===== config.mk =====
export PLATFORM = asap7
export DESIGN_NAME = hazard_ctrl_flat
export DESIGN_NICKNAME = d
export VERILOG_FILES = /design/src/rtl/hazard_ctrl_if.sv /design/src/rtl/hazard_ctrl.sv /design/src/flat_wrapper.sv
export SDC_FILE = /design/constraint.sdc
export NUM_CORES = 1
export LEC_CHECK = 0
export ABC_AREA = 1
export BUFFER_PORTS_ARGS = -buffer_cell BUFx2_ASAP7_75t_R
export CORE_ASPECT_RATIO = 0.7
export CORE_MARGIN = 1.2
export CORE_UTILIZATION = 50
export CORNER = TC
export DETAILED_ROUTE_END_ITERATION = 8
export GPL_TIMING_DRIVEN = 1
export PLACE_DENSITY = 0.86
export SLEW_MARGIN = 10
export SYNTH_ARGS = -nofsm -noshare
export SYNTH_HDL_FRONTEND = slang
export SYNTH_SLANG_ARGS = --single-unit

===== constraint.sdc =====
# times in ps, capacitances in fF
create_clock -name clk -period 280 [get_ports clk]
set_input_delay 0 -clock clk [delete_from_list [all_inputs] [get_ports clk]]
set_output_delay 0 -clock clk [all_outputs]
set_load 1 [all_outputs]

===== src/rtl/hazard_ctrl_if.sv =====
`default_nettype none
// ============================================================================
// Module      : hazard_ctrl_if
// Description : Handshake bundle between the 5-stage pipeline and its hazard
//               controller. The pipeline (master) supplies the decode, execute
//               and memory status fields. The controller (slave) returns the
//               stall, flush and hold enables and its performance counters.
// Revision    : 1.0 - initial release
// ============================================================================
interface hazard_ctrl_if #(
  parameter int CNT_W = 16
);
  // pipeline status presented to the controller
  logic [4:0]       id_rs;
  logic [4:0]       id_rt;
  logic             id_uses_rs;
  logic             id_uses_rt;
  logic             ex_memread;
  logic [4:0]       ex_rt;
  logic             ex_br_taken;
  logic             ex_md_start;
  logic             imem_ready;
  logic             dmem_busy;

  // controls returned to the pipeline
  logic             pc_write;
  logic             if_write;
  logic             if_flush;
  logic             id_bubble;
  logic             ex_hold;
  logic             mem_hold;
  logic             md_done;
  logic [CNT_W-1:0] stall_cnt;
  logic [CNT_W-1:0] flush_cnt;

  modport master (
    output id_rs, id_rt, id_uses_rs, id_uses_rt, ex_memread, ex_rt,
           ex_br_taken, ex_md_start, imem_ready, dmem_busy,
    input  pc_write, if_write, if_flush, id_bubble, ex_hold, mem_hold,
           md_done, stall_cnt, flush_cnt
  );

  modport slave (
    input  id_rs, id_rt, id_uses_rs, id_uses_rt, ex_memread, ex_rt,
           ex_br_taken, ex_md_start, imem_ready, dmem_busy,
    output pc_write, if_write, if_flush, id_bubble, ex_hold, mem_hold,
           md_done, stall_cnt, flush_cnt
  );
endinterface
`default_nettype wire


===== src/rtl/hazard_ctrl.sv =====
`default_nettype none
// ============================================================================
// Module      : hazard_ctrl
// Description : Pipeline hazard controller for the 5-stage core.
//               - Load-use stalls and bubble insertion.
//               - Taken-branch squash.
//               - Multi-cycle mult/div freeze.
//               - Data-memory wait freeze.
//               - Instruction-memory miss NOP fill.
//               - Saturating stall and flush counters.
// Revision    : 1.0 - initial release
// ============================================================================
module hazard_ctrl #(
  parameter int MD_LAT = 32,
  parameter int CNT_W  = 16
) (
  input  logic          clk,
  input  logic          rst,
  hazard_ctrl_if.slave  hz
);

  typedef enum logic [0:0] {
    ST_RUN     = 1'b0,
    ST_MD_BUSY = 1'b1
  } state_t;

  // The first hold cycle is spent in RUN, where the start is seen. Loading
  // MD_LAT-1 therefore yields MD_LAT hold cycles before the done cycle.
  localparam logic [7:0]       c_md_load = 8'(MD_LAT - 1);
  localparam logic [CNT_W-1:0] c_cnt_max = {CNT_W{1'b1}};

  state_t           r_state;
  state_t           w_state_nxt;
  logic [7:0]       r_md_cnt;
  logic [7:0]       w_md_cnt_nxt;
  logic [CNT_W-1:0] r_stall_cnt;
  logic [CNT_W-1:0] r_flush_cnt;

  logic w_lu;
  logic w_md_active;
  logic w_flush_evt;
  logic w_pc_write;
  logic w_if_write;
  logic w_if_flush;
  logic w_id_bubble;
  logic w_ex_hold;
  logic w_mem_hold;
  logic w_md_done;

  // A load in EX whose destination feeds a register that ID actually reads.
  assign w_lu = hz.ex_memread && (hz.ex_rt != 5'd0) &&
                ((hz.id_uses_rs && (hz.id_rs == hz.ex_rt)) ||
                 (hz.id_uses_rt && (hz.id_rt == hz.ex_rt)));

  // Mult/div holds EX from the start cycle until the countdown expires.
  assign w_md_active = ((r_state == ST_MD_BUSY) && (r_md_cnt != 8'd0)) ||
                       ((r_state == ST_RUN) && hz.ex_md_start);

  // A branch counts only when no memory wait or mult/div freeze overrides it.
  assign w_flush_evt = hz.ex_br_taken && !hz.dmem_busy && !w_md_active;

  // Next-state logic and prioritised pipeline controls.
  always_comb begin
    w_state_nxt  = r_state;
    w_md_cnt_nxt = r_md_cnt;
    w_pc_write   = 1'b1;
    w_if_write   = 1'b1;
    w_if_flush   = 1'b0;
    w_id_bubble  = 1'b0;
    w_ex_hold    = 1'b0;
    w_mem_hold   = 1'b0;
    w_md_done    = 1'b0;

    // The sequencer only advances while the data memory is not stalling.
    if (!hz.dmem_busy) begin
      case (r_state)
        ST_RUN: begin
          if (hz.ex_md_start) begin
            w_state_nxt  = ST_MD_BUSY;
            w_md_cnt_nxt = c_md_load;
          end
        end
        ST_MD_BUSY: begin
          if (r_md_cnt != 8'd0) begin
            w_md_cnt_nxt = r_md_cnt - 8'd1;
          end else begin
            w_state_nxt = ST_RUN;
          end
        end
        default: w_state_nxt = ST_RUN;
      endcase
    end

    // While reset is asserted, the pipeline sees the default controls.
    if (!rst) begin
      if (hz.dmem_busy) begin
        w_pc_write = 1'b0;
        w_if_write = 1'b0;
        w_ex_hold  = 1'b1;
        w_mem_hold = 1'b1;
      end else if (w_md_active) begin
        w_pc_write = 1'b0;
        w_if_write = 1'b0;
        w_ex_hold  = 1'b1;
      end else begin
        // The countdown has expired and the result is available this cycle.
        w_md_done = (r_state == ST_MD_BUSY);
        if (hz.ex_br_taken) begin
          w_if_flush  = 1'b1;
          w_id_bubble = 1'b1;
        end else if (w_lu) begin
          w_pc_write  = 1'b0;
          w_if_write  = 1'b0;
          w_id_bubble = 1'b1;
        end else if (!hz.imem_ready) begin
          w_pc_write = 1'b0;
          w_if_flush = 1'b1;
        end
      end
    end
  end

  // FSM state and mult/div countdown register.
  always_ff @(posedge clk or posedge rst) begin
    if (rst) begin
      r_state  <= ST_RUN;
      r_md_cnt <= 8'd0;
    end else begin
      r_state  <= w_state_nxt;
      r_md_cnt <= w_md_cnt_nxt;
    end
  end

  // Saturating performance counters.
  always_ff @(posedge clk or posedge rst) begin
    if (rst) begin
      r_stall_cnt <= '0;
      r_flush_cnt <= '0;
    end else begin
      if (!w_pc_write && (r_stall_cnt != c_cnt_max)) begin
        r_stall_cnt <= r_stall_cnt + 1'b1;
      end
      if (w_flush_evt && (r_flush_cnt != c_cnt_max)) begin
        r_flush_cnt <= r_flush_cnt + 1'b1;
      end
    end
  end

  assign hz.pc_write  = w_pc_write;
  assign hz.if_write  = w_if_write;
  assign hz.if_flush  = w_if_flush;
  assign hz.id_bubble = w_id_bubble;
  assign hz.ex_hold   = w_ex_hold;
  assign hz.mem_hold  = w_mem_hold;
  assign hz.md_done   = w_md_done;
  assign hz.stall_cnt = r_stall_cnt;
  assign hz.flush_cnt = r_flush_cnt;

endmodule
`default_nettype wire


===== src/flat_wrapper.sv =====
// flat-port wrapper written by rule: the top's interface ports become plain ports
module hazard_ctrl_flat 
#(
  parameter int MD_LAT = 32,
  parameter int CNT_W  = 16
)
  (clk, rst, hz_id_rs, hz_id_rt, hz_id_uses_rs, hz_id_uses_rt, hz_ex_memread, hz_ex_rt, hz_ex_br_taken, hz_ex_md_start, hz_imem_ready, hz_dmem_busy, hz_pc_write, hz_if_write, hz_if_flush, hz_id_bubble, hz_ex_hold, hz_mem_hold, hz_md_done, hz_stall_cnt, hz_flush_cnt);
  hazard_ctrl_if #(.CNT_W(CNT_W)) hz_i ();
  input  logic clk;
  input  logic rst;
  input wire logic [$bits(hz_i.id_rs)-1:0] hz_id_rs;
  input wire logic [$bits(hz_i.id_rt)-1:0] hz_id_rt;
  input wire logic [$bits(hz_i.id_uses_rs)-1:0] hz_id_uses_rs;
  input wire logic [$bits(hz_i.id_uses_rt)-1:0] hz_id_uses_rt;
  input wire logic [$bits(hz_i.ex_memread)-1:0] hz_ex_memread;
  input wire logic [$bits(hz_i.ex_rt)-1:0] hz_ex_rt;
  input wire logic [$bits(hz_i.ex_br_taken)-1:0] hz_ex_br_taken;
  input wire logic [$bits(hz_i.ex_md_start)-1:0] hz_ex_md_start;
  input wire logic [$bits(hz_i.imem_ready)-1:0] hz_imem_ready;
  input wire logic [$bits(hz_i.dmem_busy)-1:0] hz_dmem_busy;
  output wire logic [$bits(hz_i.pc_write)-1:0] hz_pc_write;
  output wire logic [$bits(hz_i.if_write)-1:0] hz_if_write;
  output wire logic [$bits(hz_i.if_flush)-1:0] hz_if_flush;
  output wire logic [$bits(hz_i.id_bubble)-1:0] hz_id_bubble;
  output wire logic [$bits(hz_i.ex_hold)-1:0] hz_ex_hold;
  output wire logic [$bits(hz_i.mem_hold)-1:0] hz_mem_hold;
  output wire logic [$bits(hz_i.md_done)-1:0] hz_md_done;
  output wire logic [$bits(hz_i.stall_cnt)-1:0] hz_stall_cnt;
  output wire logic [$bits(hz_i.flush_cnt)-1:0] hz_flush_cnt;
  assign hz_i.id_rs = hz_id_rs;
  assign hz_i.id_rt = hz_id_rt;
  assign hz_i.id_uses_rs = hz_id_uses_rs;
  assign hz_i.id_uses_rt = hz_id_uses_rt;
  assign hz_i.ex_memread = hz_ex_memread;
  assign hz_i.ex_rt = hz_ex_rt;
  assign hz_i.ex_br_taken = hz_ex_br_taken;
  assign hz_i.ex_md_start = hz_ex_md_start;
  assign hz_i.imem_ready = hz_imem_ready;
  assign hz_i.dmem_busy = hz_dmem_busy;
  assign hz_pc_write = hz_i.pc_write;
  assign hz_if_write = hz_i.if_write;
  assign hz_if_flush = hz_i.if_flush;
  assign hz_id_bubble = hz_i.id_bubble;
  assign hz_ex_hold = hz_i.ex_hold;
  assign hz_mem_hold = hz_i.mem_hold;
  assign hz_md_done = hz_i.md_done;
  assign hz_stall_cnt = hz_i.stall_cnt;
  assign hz_flush_cnt = hz_i.flush_cnt;
  hazard_ctrl #(.MD_LAT(MD_LAT), .CNT_W(CNT_W)) u_core (.clk(clk), .rst(rst), .hz(hz_i));
endmodule

==> results of run 1 <==
==> area by class of cell <==
type,instances,share of cell area [%]
flip-flops and latches,41,24.85
repair buffers,137,18.58
well taps,58,2.705
clock buffers,6,1.142
clock inverters,1,0.1166
tie cells,41,2.868
inverters,64,4.756
multi-input cells,240,44.98
==> Yosys cell counts <==
cell,n,area share (%)
NAND2x2,9,2.9
DFFASRHQNx1,41,34
OAI21x1,16,4.1
OA21x2,5,1.1
AOI22x1,4,1.3
NOR2x1,43,8.3
INVx2,7,0.90
OR3x1,2,0.38
BUFx2,3,0.48
TIEHIx1,1,0.096
OR2x2,1,0.19
XOR2x2,23,8.1
AO21x1,8,1.5
AND4x2,4,1.0
AND4x1,1,0.22
BUFx6f,2,0.64
NOR3x1,6,2.1
NAND2x1,72,14
BUFx3,1,0.19
AND3x1,5,0.96
AOI21x1,15,3.8
XNOR2x2,7,2.5
INVx3,1,0.16
INVx1,56,5.4
AND2x2,8,1.5
OAI22x1,2,0.64
NAND3x1,8,2.8
NAND3x2,1,0.64
==> cells by family (layout without fill, tap and decap cells) <==
logic type | after synthesis | after routing | synth area share, %
buf+inv | 70 | 208 | 7.754
other cells | 1 | 41 | 0.09612
flops | 41 | 41 | 34.16
simple gates | 160 | 160 | 34.89
xor+xnor | 30 | 30 | 10.57
compound gates | 50 | 50 | 12.53
==> placed cells by master, fill, tap and decap left out, drive strengths merged, types with 9 or more instances in the layout <==
master and n:
BUF 143, NAND2 81, INV 65, NOR2 43, DFFASRHQN 41, TIEHI 41, XOR2 23, OAI21 16
AOI21 15, NAND3 9
==> per-stage QoR <==
step | TNS, ps | area (um^2)
global route | -341.8 | 62.53
floorplan | -1040 | 47.95
finish | -65.59 | 62.53
CTS | -70.39 | 60.94
global placement | 0 | 58.60
detailed placement | -1.280 | 58.60
==> power groups by stage <==
stage | clock network (uW) | registers [uW] | logic (uW)
after detailed placement | 0 | 175 | 266
after global routing | 111 | 173 | 295
after CTS | 107 | 172 | 275
final | 105 | 171 | 280
after floorplan | 0 | 183 | 171
after global placement | 0 | 175 | 263
==> path summary, 6_finish.rpt <==
kind | to | slack (ps)
setup / recovery | hz_md_done | -8
hold / removal | u_core.r_state | 5
setup reg to reg | u_core.hz.stall_cnt[5] | -7
hold reg to reg | u_core.r_md_cnt[7] | 54
max in group asynchronous | u_core.r_md_cnt[0] | 230
min in group asynchronous | u_core.hz.stall_cnt[8] | 17
==> what timing repair did <==
item	4_1_cts	5_1_grt
gates cloned	0	1
hold endpoints to repair	29	0
endpoints found under the setup margin	7	41
hold buffers	6	0
setup buffers	7	7
pin swaps	3	9
gates resized for setup	10	20
==> state kept, by name, summed over array words and instances, names as in the netlist <==
signal               cells
u_core.r_md_cnt          8
u_core.hz.stall_cnt     16
u_core.r_state           1
u_core.hz.flush_cnt     16
==> critical path, stage by stage, from the launching register on <==
cell and delay (ps):
DFFASRHQNx1 63, AND4x2 45, NAND3x2 13, OAI21x1 21, BUFx3 24, AND3x4 26
AND2x2 21, BUFx2 18
==> layer usage <==
metal	GRT usage, %	up-vias	routed length [um]
M7	0	-	0
M6	0	0	0
M5	2.580	0	39
M4	2.081	54	74
M3	15.94	183	441
M2	17.15	1839	338
M1	-	1384	-
==> results.md, run 1 <==
- Summing all multi-input logic gate instances after layout gives 28.12 um^2.
- The analysis attributes to net switching a power of 212.5 uW.
- The worst hold path passes through 4 cells.
- The first TritonRoute pass finished after 2 iterations.
- The routed design has 894 um of wire.
- The final clock skew is 3.556 ps.
- The max-slew violation total from the final report is 0.
- In the final layout, the share of cells above drive strength 1 is 45.47%.
- A synthesized cell averages 0.1293 um^2.
- The number of levels in the clock H-tree is 2.
- The critical path capture point type is a primary output.
- After clock tree synthesis, the clock-pin slew on the worst setup and hold paths is 25 ps.
- The number of clock buffers added by TritonCTS is 5.
- For this run, design rule violations remaining after detail routing come to 0.
- The start point of the worst min-delay path is hz_dmem_busy.
- The die is 10.38 um tall.
- The total power draw is 556.9 uW.
- The share of total power consumed by net switching is 38.16%.
- The worst path uses 102.9% of the clock period.
- During I/O placement, the number of pins put on the boundary was 63.
- The power density over cell area is 8906 mW/mm^2.
- The wire length per cell after detailed routing is 1.520 um.
- The final-report hold violation count was 0.
- From synthesis to final layout, the design area changed by 37.42%.
- Buffers placed on the I/O ports in this run total 62.
- The worst hold margin is 4.768 ps.
- From left edge to right edge, the die measures 13.80 um.
- STA puts the critical path data arrival time at 288 ps.
- The final instance count without filler cells is 588.
- The netlist area before placement is 45.50 um^2.
- The count of placed standard cells including taps is 560.
- The smallest clock period supported by the final layout is computed as 288.1 ps.
- The synthesized instance count is 352.
- The share of total power dissipated in combinational logic is 50.4%.
- The run finished, with violations left.
- The actual slew at the worst max-slew pin is 122.9 ps.
- Dividing the detail-routed via count by the number of cells gives 5.884.
- The count of synthesis-stage warnings from yosys is 1.
- The floorplan has 29 rows.
- The insertion delay of the later-clocked pin in the worst-skew pair is 56 ps.
- The HPWL after detailed placement is 718.4 um.
- Summing over every cut layer, the via total after detailed routing is 3,460.
- Once routing completed, OpenROAD measured the worst setup slack at -8.144 ps.
- Summed over all layers, the global routing overflow is 0.
- The leakage power figure is 0.05430 uW.
- The worst slack after detailed placement is -1.280 ps.
- The iteration-0 DRC count of the detailed router is 56.
- The startpoint identified for the worst register-to-register timing path is u_core.r_md_cnt[3].
- The maximum number of buffers from clock root to sink is 2.
- The element type at the critical path start is a flop.
- The register bit total from synthesis is 41.
- The worst relative slew slack is 61.58%.
- The count of antenna diodes in the layout is 0.
- The layout has 418 filler cells.
- The core region is 88.79 um^2.
- The CTS sink count is 41.
- Along the worst path, the maximum fanout reaches 3.
- The sequential element share of the synthesized area is 34.16%.
- The floorplan die area is 143.3 um^2.
- The most critical setup path has its startpoint at u_core.r_md_cnt[0].
- Based on the critical path, the design can be clocked at up to 3470 MHz.
- For the worst setup path, the data required time is 280 ps.
- The logic depth of the worst register-to-register path is 9.
- TritonCTS built the clock tree.
- Of the total power, registers draw 30.7%.
- The path class of the tightest hold or removal check is in2reg.
- The root buffer selected by CTS is BUFx4.
- The number of maximum-capacitance constraint violations is 0.
- The overall track demand over capacity in global routing is 7.771%.
- Synthesis instantiated 28 different standard cells from the library.
- The maximum number of pins on one net before global-route repair is 42.
- Measured on the finished design, the core utilization comes to 70.43%.
- Setup violations remaining at the end of the flow were counted as 16.
- Setup repair after global routing could not meet its margin everywhere.
- The peak supply drop is 2.714 mV.
- The via count of the first global-routing pass was 3,269.
- The clock network accounts for 18.9% of the total power.
- The flip-flop and latch area is 15.54 um^2.
- The initial utilization of the core area, before any placement, comes to 51.25%.
- The congestion estimate from routability-driven global placement came to 0.5869.
- The worst setup path category is reg2out.
- The checks that failed: negative setup slack.
- The first global-routing pass estimated 1.482 mm of wire.
- The internal cell power is 344.3 uW.
- The final layout contains 554 nets.
- The remaining number of nets flagged by the antenna check after routing is 0.
No activity file was read; power rests on OpenSTA's default activity.
==> run 2, diff against run 1 <==
--- a/config.mk
+++ b/config.mk
@@ -11,6 +11,7 @@
 export CORE_MARGIN = 1.2
 export CORE_UTILIZATION = 50
 export CORNER = TC
+export CTS_BUF_LIST = BUFx8_ASAP7_75t_R BUFx16f_ASAP7_75t_R
 export DETAILED_ROUTE_END_ITERATION = 8
 export GPL_TIMING_DRIVEN = 1
 export PLACE_DENSITY = 0.86
==> run 2 against run 1 <==
The flow still finishes with violations (negative setup slack). Global-route usage barely moved. Wire length rose by 3.0%. Final cell count decreased by 0.68%. Utilization up 0.066 points. Die area stayed put. Sequential power is essentially flat.
==> results.md, run 2 (synthesized netlist as in run 1, its figures left out) <==
- The flow ran to the end, but the final reports show violations.
- The final reports fail on negative setup slack.
- The max-slew violation total from the final report is 0 (unchanged).
- The worst slack after detailed placement was -1.280 ps (unchanged).
- The worst path required time is 310 ps (+30 ps).
- The peak supply drop is 3.111 mV (+15%).
- The footprint of the multi-input gates came to 28.01 um^2 (-0.41%).
- The final instance count without filler cells is 584 (-0.68%).
- The worst relative slew slack is 61.22% (-0.36 points).
- The number of levels in the clock H-tree came to 2 (unchanged).
- The routed length on M2 was 338 um (unchanged).
- The total via count after detailed routing is 3,485 (+0.72%).
- The placement-stage cell area is 58.60 um^2 (unchanged).
- The M4 layer wire length in the routed design is 84 um (+14%).
- The fill cell total of the finished layout is 406 (-2.9%).
- The actual slew at the worst max-slew pin was 124.1 ps (+1.162 ps).
- The area growth from synthesis to layout is 37.55% (about the same).
- The setup slack of the worst register-to-register path was -2 ps (+5 ps).
- The clock edge transition at the registers on the reported setup and hold paths is 15 ps (-9 ps).
- The sum of overflow across all layers after global routing is 0 (unchanged).
- The die boundary height is 10.38 um (unchanged).
- The logic depth of the worst register-to-register path is 9 (unchanged).
- The post-route standard cell area excluding fillers is 62.59 um^2 (about the same).
- The element type at the critical path start is a flop.
- The worst setup path category is reg2reg.
- The number of design rule violations left after detail routing was 0 (unchanged).
- The via count of the first global-routing pass is 3,243 (-0.80%).
- The part of the cycle the worst path needs is 100.8% (-2.1 points).
- The flip-flop and latch area is 15.54 um^2 (unchanged).
- The final weighted congestion in routability-driven placement is 0.5869 (unchanged).
- The CTS buffer count is 5 (unchanged).
- The capturing element of the worst setup path is u_core.hz.flush_cnt[1].
- The site row count is 29 (unchanged).
- The placeable core region is 88.79 um^2 (unchanged).
- The library cells used most frequently in the layout, excluding fill and tap cells, are BUFx2 (61), BUFx3 (57), NAND2x1 (54), INVx1 (54).
- In this run the top signal layer used is M5.
- In this run the critical register-to-register path is launched from u_core.hz.flush_cnt[1].
- The final clock skew is 2.196 ps (-1.360 ps).
- Walking the worst path, the cells encountered are NOR3x1, NAND3x1, NOR3x1, NAND3x1, NOR2x1, AOI21x1, BUFx6f, NAND2x2, NAND2x1.
- The boundary pin count is 63 (unchanged).
- The initial standard-cell utilization of the core is 51.25% (unchanged).
- The number of iterations in the first detailed-routing pass is 2 (unchanged).
- The total routed wirelength was 921 um (+3.0%).
- The remaining number of nets flagged by the antenna check after routing came to 0 (unchanged).
- The count of placed standard cells including taps was 560 (unchanged).
- The worst path arrival time is 313 ps (+24 ps).
- The width of the die is 13.80 um (unchanged).
- The root buffer selected by CTS is BUFx8.
- The worst-path cell with the longest stage delay is DFFASRHQNx1.
- The kind of path behind the tightest hold check is in2reg.
- Setup repair after global routing could not meet its margin everywhere.
- The average vias per placed instance is 5.967 (+1.4%).
- The iteration-0 DRC count of the detailed router is 44 (-21%).
- The final worst setup slack was -2.138 ps (+6.006 ps).
- The depth of the critical timing path with buffers and inverters included is 9 (+2).
- The insertion delay of the later-clocked pin in the worst-skew pair came to 47 ps (-8 ps).
- The upper clock frequency limit is 3544 MHz (+2.1%).
- The biggest fanout along the worst timing path is 5 (+2).
- The peak per-stage delay on the critical path is 64 ps (about the same).
- TritonCTS built the clock tree.
- The final number of setup-violating endpoints is 8 (-8).
- The HPWL after detailed placement is 718.4 um (unchanged).
- The port buffer count is 62 (unchanged).
- The final-report hold violation count is 0 (unchanged).
- The leakage power figure came to 0.05508 uW (+1.4%).
- The power density over cell area is 9125 mW/mm^2 (+2.5%).
- The layout cell share with drive strength beyond 1 was 44.30% (-1.2 points).
- The net count of the finished layout is 550 (-0.72%).
- The wire length per cell after detailed routing came to 1.577 um (+3.7%).
- The buffers plus inverters on the worst setup path is 1 (-1).
- The floorplan die area is 143.3 um^2 (unchanged).
- The total M3 wirelength after detailed routing is 460 um (+4.3%).
- The maximum number of pins on one net before global-route repair is 42 (unchanged).
- The worst register-to-register path ends at u_core.hz.flush_cnt[1].
- The CTS sink count was 41 (unchanged).
- The critical path capture point type is a flop.
- In this run the worst setup path begins at u_core.hz.flush_cnt[1].
- The maximum number of buffers from clock root to sink is 2 (unchanged).
- The count of antenna diodes in the layout came to 0 (unchanged).
- The first-pass GRT wire length is 1.479 mm (-0.20%).
- The library cell used most frequently in the layout, excluding fill and tap cells, is BUFx2.
- On the critical path the largest part of the delay comes from simple AND/OR/NAND/NOR gates.
- The overall track demand over capacity in global routing is 7.737% (-0.034 points).
- The number of maximum-capacitance constraint violations is 0 (unchanged).
- The minimum period implied by the final worst setup slack is 282.1 ps (-6.006 ps).
## run 2: changes by cell type in the layout (fill, tap and decap cells not counted), sizes merged
cell	delta
BUF	-5
INV	+1
## run 2: repair_timing
item | 4_1_cts | 5_1_grt
setup buffers | 5 | 7
resized for setup | 5 | 28
endpoints found under the hold margin | 3 | 0
setup endpoints to repair | 5 | 37
gates cloned | 0 | 2
hold buffers | 3 | 0
pin swaps | 2 | 12
## run 2: worst min path at each step
stage	cells past startpoint	slack [ps]	to	startpoint
2_1_floorplan	1	8	u_core.r_state	hz_dmem_busy
4_1_cts	4	2	u_core.hz.flush_cnt[6]	hz_ex_br_taken
3_5_place_dp	2	30	u_core.r_state	hz_dmem_busy
6_report	4	4	u_core.hz.flush_cnt[6]	hz_ex_br_taken
3_3_place_gp	2	31	u_core.r_state	hz_dmem_busy
5_1_grt	4	4	u_core.hz.flush_cnt[6]	hz_ex_br_taken
## run 2: worst reg2reg max path: stages (launching register included)
cell,delay (ps)
DFFASRHQNx1,64
NOR3x1,24
NAND3x1,24
NOR3x1,26
NAND3x1,27
NOR2x1,20
AOI21x1,26
BUFx6f,29
NAND2x2,14
NAND2x1,12
## run 2: report_power, final
part / internal [uW] / switching (uW)
registers: 155 / 16.8
logic: 140 / 137
clock network: 63.3 / 58.3
total: 359 / 212
## run 2: through the flow
step           setup TNS, ps  util (%)  power, uW  hold WS [ps]
2_1_floorplan          -1040         -      353.3         7.967
3_3_place_gp               0     65.99      437.0         30.74
3_5_place_dp          -1.280     65.99      441.7         30.42
4_1_cts              -0.8873     68.23      567.2         1.947
5_1_grt               -296.1     70.49      593.1         3.769
6_report              -9.523     70.49      571.2         4.064
## run 2: area by class of cell
| cell class | instances | area share (%) |
|---|---|---|
| sequential | 41 | 24.83 |
| multi-input combinational | 240 | 44.75 |
| timing repair buffer | 133 | 18.52 |
| inverter | 64 | 4.729 |
| clock inverter | 2 | 0.2096 |
| tap | 58 | 2.702 |
| clock buffer | 5 | 1.398 |
| tie | 41 | 2.865 |
## run 2: routing by layer
metal	up-vias	global-route usage, %
M2	1862	17.08
M7	-	0
M4	51	2.108
M1	1376	-
M5	0	2.233
M3	196	16.09
M6	0	0
==> run 3, diff against run 2 <==
--- a/config.mk
+++ b/config.mk
@@ -14,7 +14,7 @@
 export CTS_BUF_LIST = BUFx8_ASAP7_75t_R BUFx16f_ASAP7_75t_R
 export DETAILED_ROUTE_END_ITERATION = 8
 export GPL_TIMING_DRIVEN = 1
-export PLACE_DENSITY = 0.86
+export PLACE_DENSITY_LB_ADDON = 0.05
 export SLEW_MARGIN = 10
 export SYNTH_ARGS = -nofsm -noshare
 export SYNTH_HDL_FRONTEND = slang
==> constraint.sdc (replaced) <==
# times in ps, capacitances in fF
create_clock -name clk -period 350 [get_ports clk]
set_input_delay 0 -clock clk [delete_from_list [all_inputs] [get_ports clk]]
set_output_delay 0 -clock clk [all_outputs]
set_load 1 [all_outputs]
==> run 3 against run 2 <==
The run now ends clean. Wire length decreased by 12%. Hold slack got worse by 1.8 ps. Total power decreased by 26%. Final area is 12% lower. Largest cell class unchanged. Setup slack improved by 19 ps. Global-route usage is 0.56 points lower. Sequential cell count stayed put. Highest routed layer unchanged. Sequential share of layout area grew 3.3 points. Via count decreased by 11%.
==> results.md, run 3 (synthesized netlist as in run 1, its figures left out) <==
- The area growth from synthesis to layout is 21.47%.
- The initial standard-cell utilization of the core is 51.25% (unchanged).
- The insertion delay of the later-clocked pin in the worst-skew pair came to 49 ps (about the same).
- Leaving out fill and tap cells, the most frequent cells in the layout are NAND2x1 (71), BUFx2 (65), INVx1 (57).
- The logic depth of the worst register-to-register path came to 8 (-1).
- The cell sitting at the root of the clock tree is a BUFx8.
- The maximum number of pins on one net before global-route repair came to 42 (unchanged).
- The worst path required time came to 381 ps (+71 ps).
- The minimum period implied by the final worst setup slack is 333.4 ps (+51.31 ps).
- The maximum number of buffers from clock root to sink is 2 (unchanged).
- The via count of the first global-routing pass is 2,961 (-8.7%).
- The peak supply drop is 3.123 mV (+0.38%).
- The final worst setup slack is 16.55 ps (+18.69 ps).
- The reg-to-reg critical path endpoint is u_core.hz.stall_cnt[0].
- The total via count after detailed routing is 3,102 (-11%).
- The total routed wirelength is 807 um (-12%).
- The site row count came to 29 (unchanged).
- The number of levels in the clock H-tree was 2 (unchanged).
- The internal cell power is 265.0 uW (-26%).
- The startpoint identified for the worst hold timing path is hz_ex_br_taken.
- The critical path is of the reg2reg type.
- The wire length per cell after detailed routing is 1.528 um (-3.1%).
- The number of maximum-capacitance constraint violations came to 0 (unchanged).
- The count of antenna diodes in the layout is 0 (unchanged).
- The clock network power share is 25.4% (+4.1 points).
- The switching power is 157.8 uW (-26%).
- The part of the cycle the worst path needs is 95.27% (-5.5 points).
- The flow ran to the end, and the final reports show no timing, DRC or antenna violations.
- The net count of the finished layout is 493 (-10%).
- The placement-stage cell area was 53.65 um^2 (-8.4%).
- The layout cell share with drive strength beyond 1 is 31.91% (-12 points).
- The power density over cell area is 7651 mW/mm^2 (-16%).
- The CTS buffer count came to 5 (unchanged).
- The routed length on M2 is 341 um (+0.89%).
- The number of design rule violations left after detail routing is 0 (unchanged).
- The beginning of the worst register-to-register path is u_core.r_md_cnt[3].
- The sum of overflow across all layers after global routing is 0 (unchanged).
- The worst hold endpoint is u_core.hz.flush_cnt[6].
- The CTS sink count came to 41 (unchanged).
- The final weighted congestion in routability-driven placement was 0.5503 (-6.2%).
- The total M3 wirelength after detailed routing came to 372 um (-19%).
- The sequential group share of total power is 34.2% (+4.1 points).
- The die boundary height came to 10.38 um (unchanged).
- The upper clock frequency limit was 2999 MHz (-15%).
- The final number of setup-violating endpoints is 0 (-8).
- The max-slew violation total from the final report came to 0 (unchanged).
- The boundary pin count is 63 (unchanged).
- Setup repair after global routing left no endpoint under its margin.
- The final clock skew is 3.345 ps (+1.149 ps).
- The worst relative slew slack was 62.13% (+0.91 points).
- The worst path arrival time is 364 ps (+52 ps).
- The iteration-0 DRC count of the detailed router is 41 (-6.8%).
- The actual slew at the worst max-slew pin is 121.2 ps (-2.927 ps).
- The placeable core region came to 88.79 um^2 (unchanged).
- The CTS tree is built.
- The floorplan die area is 143.3 um^2 (unchanged).
- The commonest non-fill, non-tap cell in the layout is NAND2x1.
- The final-report hold violation count was 0 (unchanged).
- STA classifies the critical path startpoint as a flop.
- The remaining number of nets flagged by the antenna check after routing was 0 (unchanged).
- The port buffer count is 62 (unchanged).
- The width of the die is 13.80 um (unchanged).
- The HPWL after detailed placement is 649.6 um (-9.6%).
- The count of cells along the worst hold path came to 4 (unchanged).
- The first-pass GRT wire length is 1.357 mm (-8.2%).
- The post-route standard cell area excluding fillers is 55.27 um^2 (-12%).
- The setup slack of the worst register-to-register path is 17 ps (+19 ps).
- The worst slack after detailed placement is 18.75 ps (+20.03 ps).
- The overall track demand over capacity in global routing is 7.177% (-0.56 points).
- The total negative slack for setup checks came to 0 ps (+9.523 ps).
- The leakage power figure was 0.04144 uW (-25%).
- The critical path capture point type is a flop.
- The number of iterations in the first detailed-routing pass is 3 (+1).
- The worst hold path belongs to the class in2reg.
- The average vias per placed instance came to 5.875 (-1.5%).
- The fill cell total of the finished layout is 552 (+36%).
- The M4 layer wire length in the routed design was 66 um (-21%).
- The clock edge transition at the registers on the reported setup and hold paths is 17 ps (+2 ps).
- The power share of the combinational group came to 40.4% (-8.2 points).
- The share of total power consumed by net switching came to 37.32% (+0.12 points).
- The biggest fanout along the worst timing path was 15 (+10).
run 3: changes by cell type in the layout (fill, tap and decap cells not counted), sizes merged:
cell / change
BUF: -56
run 3: worst max-delay path, cell delays in order (launching register included):
cell and delay (ps):
DFFASRHQNx1 68, AND4x2 52, NAND3x2 17, OAI21x1 36
AOI21x1 35, INVx3 15, AOI21x1 11, BUFx3 37
XOR2x2 41
run 3: layout make-up:
| type | instances | area [um^2] | share of cell area, % |
|---|---|---|---|
| Multi-Input combinational cell | 240 | 26.45 | 47.85 |
| Sequential cell | 41 | 15.54 | 28.12 |
| Timing Repair Buffer | 76 | 5.701 | 10.31 |
| Inverter | 64 | 2.931 | 5.302 |
| Tie cell | 41 | 1.793 | 3.245 |
| Tap cell | 58 | 1.691 | 3.060 |
| Clock buffer | 6 | 1.050 | 1.899 |
| Clock inverter | 2 | 0.1166 | 0.2110 |
run 3: stage by stage:
step	hold WS (ps)	util [%]	total power, uW	std cells
2_1_floorplan	7.959	-	279.2	392
3_3_place_gp	31.05	60.43	316.0	515
3_5_place_dp	30.96	60.43	317.6	515
4_1_cts	1.782	61.99	425.0	526
5_1_grt	2.135	62.25	439.4	528
6_report	2.225	62.25	422.9	528
run 3: how the worst max path moves through the flow:
stage	cells past startpoint	end	start
3_3_place_gp	8	u_core.hz.stall_cnt[0]	u_core.r_md_cnt[3]
6_report	8	u_core.hz.stall_cnt[0]	u_core.r_md_cnt[3]
4_1_cts	10	u_core.hz.stall_cnt[4]	u_core.hz.stall_cnt[1]
2_1_floorplan	8	u_core.hz.stall_cnt[7]	u_core.r_md_cnt[1]
5_1_grt	8	u_core.hz.stall_cnt[0]	u_core.r_md_cnt[3]
3_5_place_dp	10	u_core.hz.stall_cnt[4]	u_core.hz.stall_cnt[1]
run 3: what timing repair did:
action / in CTS / in global routing
endpoints found under the setup margin: 0 / 8
hold buffers: 3 / 0
endpoints found under the hold margin: 4 / 0
resized for setup: 0 / 1
setup buffers: 0 / 2
run 3: power groups by stage:
stage	clock, uW	sequential, uW	combinational (uW)
6_report	107	145	171
5_1_grt	112	146	181
4_1_cts	109	145	171
3_5_place_dp	0	147	170
3_3_place_gp	0	147	169
2_1_floorplan	0	146	133
run 3: layer usage:
metal | share of wire (%) | up-vias | global-route usage, %
M5 | 3.3 | 0 | 2.030
M4 | 8.2 | 41 | 2.903
M3 | 46 | 128 | 13.60
M1 | - | 1265 | -
M6 | 0 | 0 | 0
M2 | 42 | 1668 | 16.55
M7 | 0 | - | 0
